==> config.mk <==
export PLATFORM = asap7
export DESIGN_NAME = level_alarm_ctrl
export DESIGN_NICKNAME = d
export VERILOG_FILES = /design/src/rtl/level_alarm_ctrl.sv
export SDC_FILE = /design/constraint.sdc
export NUM_CORES = 1
export LEC_CHECK = 0
export ABC_AREA = 1
export BUFFER_PORTS_ARGS = -buffer_cell BUFx4_ASAP7_75t_R
export CAP_MARGIN = 0
export CORE_UTILIZATION = 45
export CORNER = TC
export CTS_BUF_LIST = BUFx4_ASAP7_75t_R BUFx8_ASAP7_75t_R BUFx16f_ASAP7_75t_R
export CTS_CLUSTER_DIAMETER = 50
export CTS_CLUSTER_SIZE = 10
export DETAILED_ROUTE_END_ITERATION = 6
export PLACE_DENSITY = 0.78
export SLEW_MARGIN = 20
export SYNTH_ARGS = -nofsm -noshare
export SYNTH_HDL_FRONTEND = slang
export SYNTH_SLANG_ARGS = --single-unit
export TNS_END_PERCENT = 5
==> constraint.sdc <==
# times in ps, capacitances in fF
create_clock -name clk_100MHz -period 529 [get_ports clk_100MHz]
set_input_delay 26.45 -clock clk_100MHz [delete_from_list [all_inputs] [get_ports clk_100MHz]]
set_output_delay 26.45 -clock clk_100MHz [all_outputs]
set_load 2 [all_outputs]
==> src/rtl/level_alarm_ctrl.sv <==
// -----------------------------------------------------------------------------
// level_alarm_ctrl
//
// Sits between the probe/button front end and the 7-segment driver of the
// liquid level meter. It debounces the raw 8-probe thermometer code into a
// 0..8 level, keeps the user-set high/low thresholds, and runs the
// hysteresis alarm state machine that drives the two alarm LEDs.
//
// Ports
//   clk_100MHz     in   1  system clock
//   reset_n        in   1  synchronous active-low reset
//   sensors_input  in   8  raw probe bits (asynchronous), bit0 = lowest probe
//   setup_input    in   8  threshold switches, thermometer code
//   saveH_pulse    in   1  one-cycle request to store setup_input as high thr
//   saveL_pulse    in   1  one-cycle request to store setup_input as low thr
//   level          out  4  accepted level 1..8, 0 on fault
//   level_valid    out  1  accepted code is a legal thermometer code
//   thr_high       out  4  stored high threshold
//   thr_low        out  4  stored low threshold
//   save_reject    out  1  one-cycle pulse, a save request was refused
//   LED1           out  1  high-alarm LED
//   LED2           out  1  low-alarm LED
//
// Alarm states
//   state     | meaning
//   ----------+--------------------------------------------------------
//   ST_FAULT  | accepted code illegal or dry harness, both LEDs solid on
//   ST_NORMAL | level strictly between the thresholds, LEDs off
//   ST_HIGH   | level at/above high threshold, LED1 blinks
//   ST_LOW    | level at/below low threshold, LED2 blinks
// -----------------------------------------------------------------------------
module level_alarm_ctrl #(
    parameter int STABLE_CYCLES = 1_000_000,
    parameter int BLINK_CYCLES  = 25_000_000,
    parameter int HYST          = 1,
    parameter int THR_H_RST     = 7,
    parameter int THR_L_RST     = 1
) (
    input  logic       clk_100MHz,
    input  logic       reset_n,
    input  logic [7:0] sensors_input,
    input  logic [7:0] setup_input,
    input  logic       saveH_pulse,
    input  logic       saveL_pulse,
    output logic [3:0] level,
    output logic       level_valid,
    output logic [3:0] thr_high,
    output logic [3:0] thr_low,
    output logic       save_reject,
    output logic       LED1,
    output logic       LED2
);

    localparam int STAB_W  = $clog2(STABLE_CYCLES + 1);
    localparam int BLINK_W = $clog2(BLINK_CYCLES + 1);

    localparam logic [STAB_W-1:0]  STAB_RELOAD  = STAB_W'(STABLE_CYCLES - 1);
    localparam logic [BLINK_W-1:0] BLINK_RELOAD = BLINK_W'(BLINK_CYCLES - 1);
    localparam logic [STAB_W-1:0]  STAB_ONE     = STAB_W'(1);
    localparam logic [BLINK_W-1:0] BLINK_ONE    = BLINK_W'(1);

    typedef enum logic [1:0] {
        ST_FAULT  = 2'd0,
        ST_NORMAL = 2'd1,
        ST_HIGH   = 2'd2,
        ST_LOW    = 2'd3
    } state_t;

    // 0..01..1 with at least one bit set; x & (x+1) clears the low run of ones
    function automatic logic is_thermo(input logic [7:0] code);
        return (code != 8'd0) && ((code & (code + 8'd1)) == 8'd0);
    endfunction

    function automatic logic [3:0] popcount8(input logic [7:0] code);
        logic [3:0] cnt;
        cnt = 4'd0;
        for (int i = 0; i < 8; i++) begin
            cnt = cnt + {3'd0, code[i]};
        end
        return cnt;
    endfunction

    // ------------------------------------------------------------------
    // Sensor path: synchroniser + stability down-counter
    // ------------------------------------------------------------------
    logic [7:0]        r_sync1;
    logic [7:0]        r_sync2;
    logic [STAB_W-1:0] r_stab_cnt;
    logic [3:0]        r_level;
    logic              r_level_valid;

    logic              w_code_same;
    logic              w_accept;
    logic              w_code_legal;
    logic [3:0]        w_code_lvl;

    // r_sync1 is the value r_sync2 takes on the next edge, so comparing the
    // two flags a change one cycle early and the counter reloads on the
    // same edge the new code lands in r_sync2.
    assign w_code_same  = (r_sync1 == r_sync2);
    assign w_accept     = w_code_same && (r_stab_cnt == '0);
    assign w_code_legal = is_thermo(r_sync2);
    assign w_code_lvl   = popcount8(r_sync2);

    always_ff @(posedge clk_100MHz) begin
        if (!reset_n) begin
            r_sync1       <= 8'd0;
            r_sync2       <= 8'd0;
            r_stab_cnt    <= '0;
            r_level       <= 4'd0;
            r_level_valid <= 1'b0;
        end else begin
            r_sync1 <= sensors_input;
            r_sync2 <= r_sync1;

            if (!w_code_same) begin
                r_stab_cnt <= STAB_RELOAD;
            end else if (r_stab_cnt != '0) begin
                r_stab_cnt <= r_stab_cnt - STAB_ONE;
            end

            // Re-accepting the same code every cycle once settled is harmless.
            if (w_accept) begin
                if (w_code_legal) begin
                    r_level       <= w_code_lvl;
                    r_level_valid <= 1'b1;
                end else begin
                    r_level       <= 4'd0;
                    r_level_valid <= 1'b0;
                end
            end
        end
    end

    // ------------------------------------------------------------------
    // Threshold storage
    // ------------------------------------------------------------------
    logic [3:0] r_thr_high;
    logic [3:0] r_thr_low;
    logic       r_save_reject;

    logic       w_setup_legal;
    logic [3:0] w_setup_lvl;
    logic [3:0] w_thr_high_nxt;
    logic [3:0] w_thr_low_nxt;
    logic       w_reject;

    assign w_setup_legal = is_thermo(setup_input);
    assign w_setup_lvl   = popcount8(setup_input);

    // Thresholds must stay strictly ordered (low < high); simultaneous
    // requests are ambiguous and are refused as a whole.
    always_comb begin
        w_thr_high_nxt = r_thr_high;
        w_thr_low_nxt  = r_thr_low;
        w_reject       = 1'b0;
        if (saveH_pulse && saveL_pulse) begin
            w_reject = 1'b1;
        end else if (saveH_pulse) begin
            if (w_setup_legal && (w_setup_lvl > r_thr_low)) begin
                w_thr_high_nxt = w_setup_lvl;
            end else begin
                w_reject = 1'b1;
            end
        end else if (saveL_pulse) begin
            if (w_setup_legal && (w_setup_lvl < r_thr_high)) begin
                w_thr_low_nxt = w_setup_lvl;
            end else begin
                w_reject = 1'b1;
            end
        end
    end

    always_ff @(posedge clk_100MHz) begin
        if (!reset_n) begin
            r_thr_high    <= 4'(THR_H_RST);
            r_thr_low     <= 4'(THR_L_RST);
            r_save_reject <= 1'b0;
        end else begin
            r_thr_high    <= w_thr_high_nxt;
            r_thr_low     <= w_thr_low_nxt;
            r_save_reject <= w_reject;
        end
    end

    // ------------------------------------------------------------------
    // Alarm FSM
    // ------------------------------------------------------------------
    state_t             r_state;
    state_t             w_state_nxt;
    logic [BLINK_W-1:0] r_blink_cnt;
    logic               r_blink_on;
    logic               r_led1;
    logic               r_led2;

    logic               w_led1_nxt;
    logic               w_led2_nxt;
    logic               w_state_entry;
    logic               w_at_high;
    logic               w_at_low;
    logic [4:0]         w_level_hyst;
    logic [4:0]         w_thr_low_hyst;

    // Extra bit keeps level+HYST and thr_low+HYST from wrapping.
    assign w_level_hyst   = {1'b0, r_level} + 5'(HYST);
    assign w_thr_low_hyst = {1'b0, r_thr_low} + 5'(HYST);
    assign w_at_high      = (r_level >= r_thr_high);
    assign w_at_low       = (r_level <= r_thr_low);
    assign w_state_entry  = (w_state_nxt != r_state);

    always_ff @(posedge clk_100MHz) begin
        if (!reset_n) begin
            r_state <= ST_FAULT;
        end else begin
            r_state <= w_state_nxt;
        end
    end

    always_comb begin
        w_state_nxt = r_state;
        w_led1_nxt  = 1'b0;
        w_led2_nxt  = 1'b0;

        if (!r_level_valid) begin
            w_state_nxt = ST_FAULT;
        end else begin
            case (r_state)
                ST_FAULT: begin
                    if (w_at_high) begin
                        w_state_nxt = ST_HIGH;
                    end else if (w_at_low) begin
                        w_state_nxt = ST_LOW;
                    end else begin
                        w_state_nxt = ST_NORMAL;
                    end
                end
                ST_NORMAL: begin
                    if (w_at_high) begin
                        w_state_nxt = ST_HIGH;
                    end else if (w_at_low) begin
                        w_state_nxt = ST_LOW;
                    end
                end
                ST_HIGH: begin
                    if (w_level_hyst < {1'b0, r_thr_high}) begin
                        w_state_nxt = ST_NORMAL;
                    end
                end
                ST_LOW: begin
                    if ({1'b0, r_level} > w_thr_low_hyst) begin
                        w_state_nxt = ST_NORMAL;
                    end
                end
                default: w_state_nxt = ST_FAULT;
            endcase
        end

        case (r_state)
            ST_FAULT: begin
                w_led1_nxt = 1'b1;
                w_led2_nxt = 1'b1;
            end
            ST_HIGH:  w_led1_nxt = r_blink_on;
            ST_LOW:   w_led2_nxt = r_blink_on;
            default: begin
                w_led1_nxt = 1'b0;
                w_led2_nxt = 1'b0;
            end
        endcase
    end

    // Blink phase restarts ON at every state entry, so an alarm always
    // shows a full ON half-period first.
    always_ff @(posedge clk_100MHz) begin
        if (!reset_n) begin
            r_blink_cnt <= '0;
            r_blink_on  <= 1'b0;
            r_led1      <= 1'b0;
            r_led2      <= 1'b0;
        end else begin
            if (w_state_entry) begin
                r_blink_cnt <= BLINK_RELOAD;
                r_blink_on  <= 1'b1;
            end else if (r_blink_cnt == '0) begin
                r_blink_cnt <= BLINK_RELOAD;
                r_blink_on  <= ~r_blink_on;
            end else begin
                r_blink_cnt <= r_blink_cnt - BLINK_ONE;
            end
            r_led1 <= w_led1_nxt;
            r_led2 <= w_led2_nxt;
        end
    end

    assign level       = r_level;
    assign level_valid = r_level_valid;
    assign thr_high    = r_thr_high;
    assign thr_low     = r_thr_low;
    assign save_reject = r_save_reject;
    assign LED1        = r_led1;
    assign LED2        = r_led2;

endmodule

==> flow_summary.ini, run 1 <==
[logic_synthesis]
synth_cell_types = 34
synth_compound_area_share_pct = 20.6
syn_area_um2 = 62.6
synth_area_per_cell_um2 = 0.133
ys_seq_elements = 80
synthesis.nets = 499
ys_seq_area_share_pct = 37.3
ys_warn_count = 1
synth_xor_area_share_pct = 8.72
synth-main-ff-cell = DFFHQNx1
synthCells = 471
synth-simple-area-share_pct = 24.6
synthAdderAreaFrac_pct = 2.82
synthArstFlopShare_pct = 0
synth_comb_area_leader = simple AND/OR/NAND/NOR gates

[cells_and_area]
final_cell_mix = 80 x DFFHQNx1, 56 x INVx1, 44 x BUFx4
nNetsFinal = 560
layout_commonest_cell = DFFHQNx1
antenna_cells = 0
synthToLayoutAreaGrowth_pct = 15.4
drive_gt1_share_pct = 41.2

[worst_setup_path]
critical_path.cell_chain = BUFx4 -> FAx1 -> FAx1 -> FAx1 -> OR2x2 -> FAx1 -> BUFx3 -> AO22x1 -> OA21x2 -> AOI22x1 -> NOR2x1 -> AND3x1 -> OA21x2 -> OA21x2
slowest_stage = FAx1
crit_path_start_kind = input port
worstSetupPathType = input port to flip-flop
arrival_ps = 552
crit_end = thr_high[3]
startpoint = setup_input[1]
crit_path_end_kind = flip-flop
cp_max_fo = 5
r2r-end = level[2]
worstPathRequired_ps = 582
reg2reg_slack_ps = 71
r2r_cells = 9
cpPeakStageDelay_ps = 84
crit_top_cell = FAx1
worstReg2RegStart = r_sync2[1]

[placed_design]
port_buffers = 35
preCtsSetupSlack_ps = -43.2
place_congestion = 0.536
dp_hpwl_um = 745

[cts]
cts_resized = 0
clock_sinks = 80
clk_pin_slew_ps = 24
ctsHtreeMaxLevel = 3
cts_root_buf = BUFx4
cts_tree = built
clk-insertion-delay-late_ps = 66
numCtsBuffers = 9
max-clock-path-buffers = 2

[sta]
rsz0062_at_grt = no
fin_tns_setup_ps = 0
finalCritPeriodShare_pct = 94.4
setup_viol = 0
period_minus_slack_ps = 499
tightest_slew_ps = 101
whs_ps = 4.08
max-slew-margin-rel_pct = 68.5
hold_violations = 0
skew_ps = 5.68
slew_violations = 0
fmax_mhz = 2000
finalWorstSetupSlack_ps = 29.8

[floorplan]
initial_core_util_pct = 46.0
die_x_um = 13.8
row_count = 43
core_um2 = 136
ioPinCount = 36
chipHeight_um = 13.8
die-area_um2 = 190

[grt]
grt_overflow = 0
grt_pass1_wl_um = 1650
grt_max_degree = 49
track_usage_pct = 6.52
grt_pass1_vias = 3801

[status]
outcome = finished, final reports clean

[routing]
dr.first_iter.drc_count = 30
via_per_inst = 6.25
first_pass_iters = 4
wl_per_cell_um = 1.56
detail-route-antenna-nets = 0
wl_m2_um = 399
drt_drc_violations_left = 0
num_vias = 3891
wirelength_um = 970
route.m3.wl_um = 489
wl_m4_um = 54

[pwr]
ir_worst_vdd_uv = 2930
p_per_area_mw_per_mm2 = 8070
power.leakage_nw = 66.4

[hold_path]
worstHoldStart = sensors_input[3]
hold_path_class = input port to flip-flop

[flow_run]
max_cap_violations = 0
-- power by group --
| group | switching, W | leakage (nW) | total (W) | internal, W |
|---|---|---|---|---|
| logic | 0.0000894 | 45.4 | 0.000196 | 0.000106 |
| clock network | 0.0000660 | 3.15 | 0.000144 | 0.0000780 |
| registers | 0.0000226 | 17.9 | 0.000243 | 0.000221 |
| total | 0.000178 | 66.4 | 0.000583 | 0.000405 |
-- cell families after synthesis --
kind of cell,Yosys count
AO/OA/AOI/OAI,121
XOR/XNOR,34
adder cells (fa/ha/maj),9
buffers and inverters,74
flip-flops,80
AND/OR/NAND/NOR,153
-- cells in the mapped netlist, types with 2 or more instances --
library cell | n | area, µm²
NAND3x1 | 5 | 0.802
DFFHQNx1 | 80 | 23.3
OR2x2 | 3 | 0.262
NAND2x1 | 23 | 2.01
NAND2x2 | 3 | 0.437
BUFx2 | 8 | 0.583
NOR2x1 | 43 | 3.76
AOI21x1 | 19 | 2.22
XNOR2x2 | 18 | 2.89
OAI21x1 | 9 | 1.05
FAx1 | 8 | 1.63
AND3x1 | 14 | 1.22
OA21x2 | 43 | 4.39
OA211x2 | 4 | 0.467
AND2x2 | 39 | 3.41
INVx3 | 4 | 0.292
AO22x1 | 2 | 0.262
AO21x1 | 36 | 3.15
AND5x1 | 2 | 0.233
AND4x1 | 4 | 0.408
AOI22x1 | 2 | 0.292
NOR3x2 | 3 | 0.875
OR3x1 | 8 | 0.700
XOR2x2 | 16 | 2.57
NOR2x2 | 2 | 0.292
INVx1 | 56 | 2.45
INVx2 | 5 | 0.292
AOI211x1 | 4 | 0.700
NAND3x2 | 3 | 0.875
-- cell type report --
| type | instances | area [µm²] |
|---|---|---|
| Clock inverter | 3 | 0.262 |
| Clock buffer | 13 | 2.06 |
| Timing Repair Buffer | 59 | 5.47 |
| Sequential cell | 80 | 23.3 |
| Multi-Input combinational cell | 317 | 35.5 |
| Tap cell | 86 | 2.51 |
| Fill cell | 670 | 63.9 |
| Inverter | 65 | 3.03 |
-- worst min path at each step --
stage,end,depth (start not counted)
3_3_place_gp,r_sync2[7],1
4_1_cts,r_sync1[4],3
5_1_grt,r_sync1[3],3
6_report,r_sync1[3],3
3_5_place_dp,r_sync2[3],1
2_1_floorplan,r_sync1[0],1
-- critical path, delay by kind of cell --
family          cells  cell delay (ps)
compound gates      5              109
buf+inv             2               55
fa+ha+maj           4              276
simple gates        3               84
-- state kept, by name, indices dropped and copies added (netlist names), 2 cells and up --
name and count:
r_sync2 8, r_blink_cnt 25, r_state 2, level 4, r_stab_cnt 20, thr_high 4
thr_low 4, r_sync1 8
-- repair_timing --
| item | 4_1_cts | 5_1_grt |
|---|---|---|
| hold buffers | 8 | 6 |
| setup buffers | 0 | 0 |
| hold endpoints to repair | 8 | 6 |
-- through the flow --
stage / utilization [%] / cell area [µm²] / power [W] / std cells
global placement: 50.6 / 68.8 / 0.000441 / 593
detailed placement: 50.6 / 68.8 / 0.000445 / 593
floorplan: - / 62.6 / 0.000420 / 471
global route: 53.1 / 72.2 / 0.000602 / 623
CTS: 52.7 / 71.7 / 0.000585 / 617
finish: 53.1 / 72.2 / 0.000583 / 623
-- per-layer routing --
layer / track usage, % / part of all wire (%) / up-vias
M7: 0 / 0 / -
M6: 0 / 0 / 0
M5: 2.46 / 2.7 / 0
M4: 1.72 / 5.6 / 22
M3: 13.3 / 50 / 132
M2: 14.3 / 41 / 2110
M1: - / - / 1627
(Power assumes the default switching activity.)
==> run 2, diff against run 1 <==
ABC_AREA = unset   (was 1)
==> flow_summary.ini, run 2 <==
[worst_setup_path]
reg2reg_slack_ps = 74
crit_path_end_kind = flip-flop
r2r-end = level[2]
worstSetupPathType = input port to flip-flop
worstPathRequired_ps = 588
crit_path_start_kind = input port
arrival_ps = 579
cp_max_fo = 8
worstReg2RegStart = r_sync2[1]
r2r_cells = 9

[logic_synthesis]
synthArstFlopShare_pct = 0
synth_area_per_cell_um2 = 0.137
syn_area_um2 = 61.3
synth_top_area_share_pct = 38.0
ys_warn_count = 1
synthCells = 446
synthTopCellsByArea = DFFHQNx1 38%, XNOR2x2 8.1%, OA21x2 4.7%
synth.top_cells.by_count = 80 x DFFHQNx1, 45 x INVx1, 31 x AND2x2, 31 x AND3x1, 31 x XNOR2x2
ys_seq_elements = 80
synth_most_common_cell = DFFHQNx1
ys_seq_area_share_pct = 38.0
synth-main-ff-cell = DFFHQNx1
synthesis.nets = 474
synth_cell_types = 33
synth_top_area_cell = DFFHQNx1

[cells_and_area]
final_cell_mix = 80 x DFFHQNx1, 47 x BUFx4, 44 x INVx1
synthToLayoutAreaGrowth_pct = 13.6
nNetsFinal = 529
antenna_cells = 0
largest_reg_flops = 25
finalInstanceArea_um2 = 69.6
layout_commonest_cell = DFFHQNx1
top_regs = r_blink_cnt (25), r_stab_cnt (20)
drive_gt1_share_pct = 41.6
stdcell_count = 589
regMostFlops = r_blink_cnt
fillers = 626

[sta]
fin_tns_setup_ps = 0
fmax_mhz = 1920
max-slew-margin-rel_pct = 58.9
period_minus_slack_ps = 521
finalCritPeriodShare_pct = 98.4
setup_viol = 0
skew_ps = 3.93
slew_violations = 0
tightest_slew_ps = 131
whs_ps = 4.77
finalWorstSetupSlack_ps = 8.47
hold_violations = 0
rsz0062_at_grt = yes

[placed_design]
place_area_um2 = 66.3
dpl.cell_count = 556
port_buffers = 35
preCtsSetupSlack_ps = -60.6
place_congestion = 0.541
dp_hpwl_um = 706

[pwr]
p_per_area_mw_per_mm2 = 7760
power.leakage_nw = 64.4
ir_worst_vdd_uv = 2310

[cts]
clk-insertion-delay-late_ps = 64
cts_root_buf = BUFx4
clk_pin_slew_ps = 23
ctsHtreeMaxLevel = 3
clock_sinks = 80
numCtsBuffers = 9
cts_tree = built
max-clock-path-buffers = 2

[routing]
via_per_inst = 6.67
dr.first_iter.drc_count = 45
wl_per_cell_um = 1.68
wirelength_um = 989
num_vias = 3931
first_pass_iters = 3
drt_drc_violations_left = 0
detail-route-antenna-nets = 0

[floorplan]
ioPinCount = 36
core_um2 = 132
die_x_um = 13.7
row_count = 42
initial_core_util_pct = 46.6
chipHeight_um = 13.7
die-area_um2 = 187

[grt]
grt_pass1_vias = 3790
grt_pass1_wl_um = 1680
grt_overflow = 0
track_usage_pct = 6.91
grt_max_degree = 36

[hold_path]
holdPathEnd = r_sync1[6]
worstHoldStart = sensors_input[6]
hold_path_class = input port to flip-flop
min_path_cells = 3

[status]
outcome = finished, final reports clean

[flow_run]
max_cap_violations = 0
run 2: stage by stage:
| step | util (%) | power, W |
|---|---|---|
| 6_report | 52.9 | 0.000540 |
| 5_1_grt | 52.9 | 0.000557 |
| 4_1_cts | 52.3 | 0.000539 |
| 3_5_place_dp | 50.4 | 0.000418 |
| 3_3_place_gp | 50.4 | 0.000415 |
| 2_1_floorplan | - | 0.000397 |
run 2: worst max-delay path, cell delays in order:
cell and delay, ps:
BUFx4 24, FAx1 76, FAx1 79, FAx1 80, INVx1 24, NAND2x1 16, FAx1 41, BUFx3 30
AOI22x1 12, OR4x1 40, AO221x1 31, OR3x2 47, OR2x2 29, AO21x1 21
run 2: per-layer routing:
metal | track usage (%) | wire, µm | vias to the layer above
M1 | - | - | 1607
M3 | 13.8 | 491 | 152
M6 | 0 | 0 | 0
M5 | 1.89 | 20 | 0
M7 | 0 | 0 | -
M4 | 2.89 | 77 | 25
M2 | 15.2 | 400 | 2147
run 2: power breakdown:
group	switching [W]	internal, W
registers	0.0000234	0.000220
logic	0.0000667	0.000104
clock network	0.0000597	0.0000664
total	0.000150	0.000391
run 2: cell families after synthesis:
| logic type | count (synthesis) | share of synthesized area (%) |
|---|---|---|
| simple gates | 145 | 21.8 |
| compound gates | 103 | 18.8 |
| flops | 80 | 38.0 |
| buf+inv | 60 | 5.73 |
| xor+xnor | 46 | 12.0 |
| fa+ha+maj | 12 | 3.52 |
run 2: how the worst max path moves through the flow:
stage                         from  slack [ps]          end  cells after the start
floorplan           setup_input[1]         -24  thr_high[2]                     13
global placement    setup_input[1]         -39  thr_high[2]                     14
detailed placement  setup_input[1]         -61  thr_high[2]                     14
CTS                 setup_input[1]           5  thr_high[1]                     14
global route        setup_input[0]          -6  thr_high[1]                     14
finish              setup_input[0]           8  thr_high[1]                     14
run 2: layout make-up:
| type | instances | area [µm²] | area share [%] |
|---|---|---|---|
| Timing Repair Buffer | 59 | 5.47 | 7.85 |
| Multi-Input combinational cell | 306 | 34.5 | 49.5 |
| Inverter | 45 | 1.98 | 2.85 |
| Clock buffer | 14 | 1.87 | 2.68 |
| Clock inverter | 1 | 0.0583 | 0.0838 |
| Tap cell | 84 | 2.45 | 3.52 |
| Sequential cell | 80 | 23.3 | 33.5 |
run 2: what timing repair did:
action | 4_1_cts | 5_1_grt
endpoints found under the setup margin | 0 | 6
hold buffers | 8 | 6
endpoints found under the hold margin | 8 | 6
resized for setup | 0 | 1
setup buffers | 0 | 4
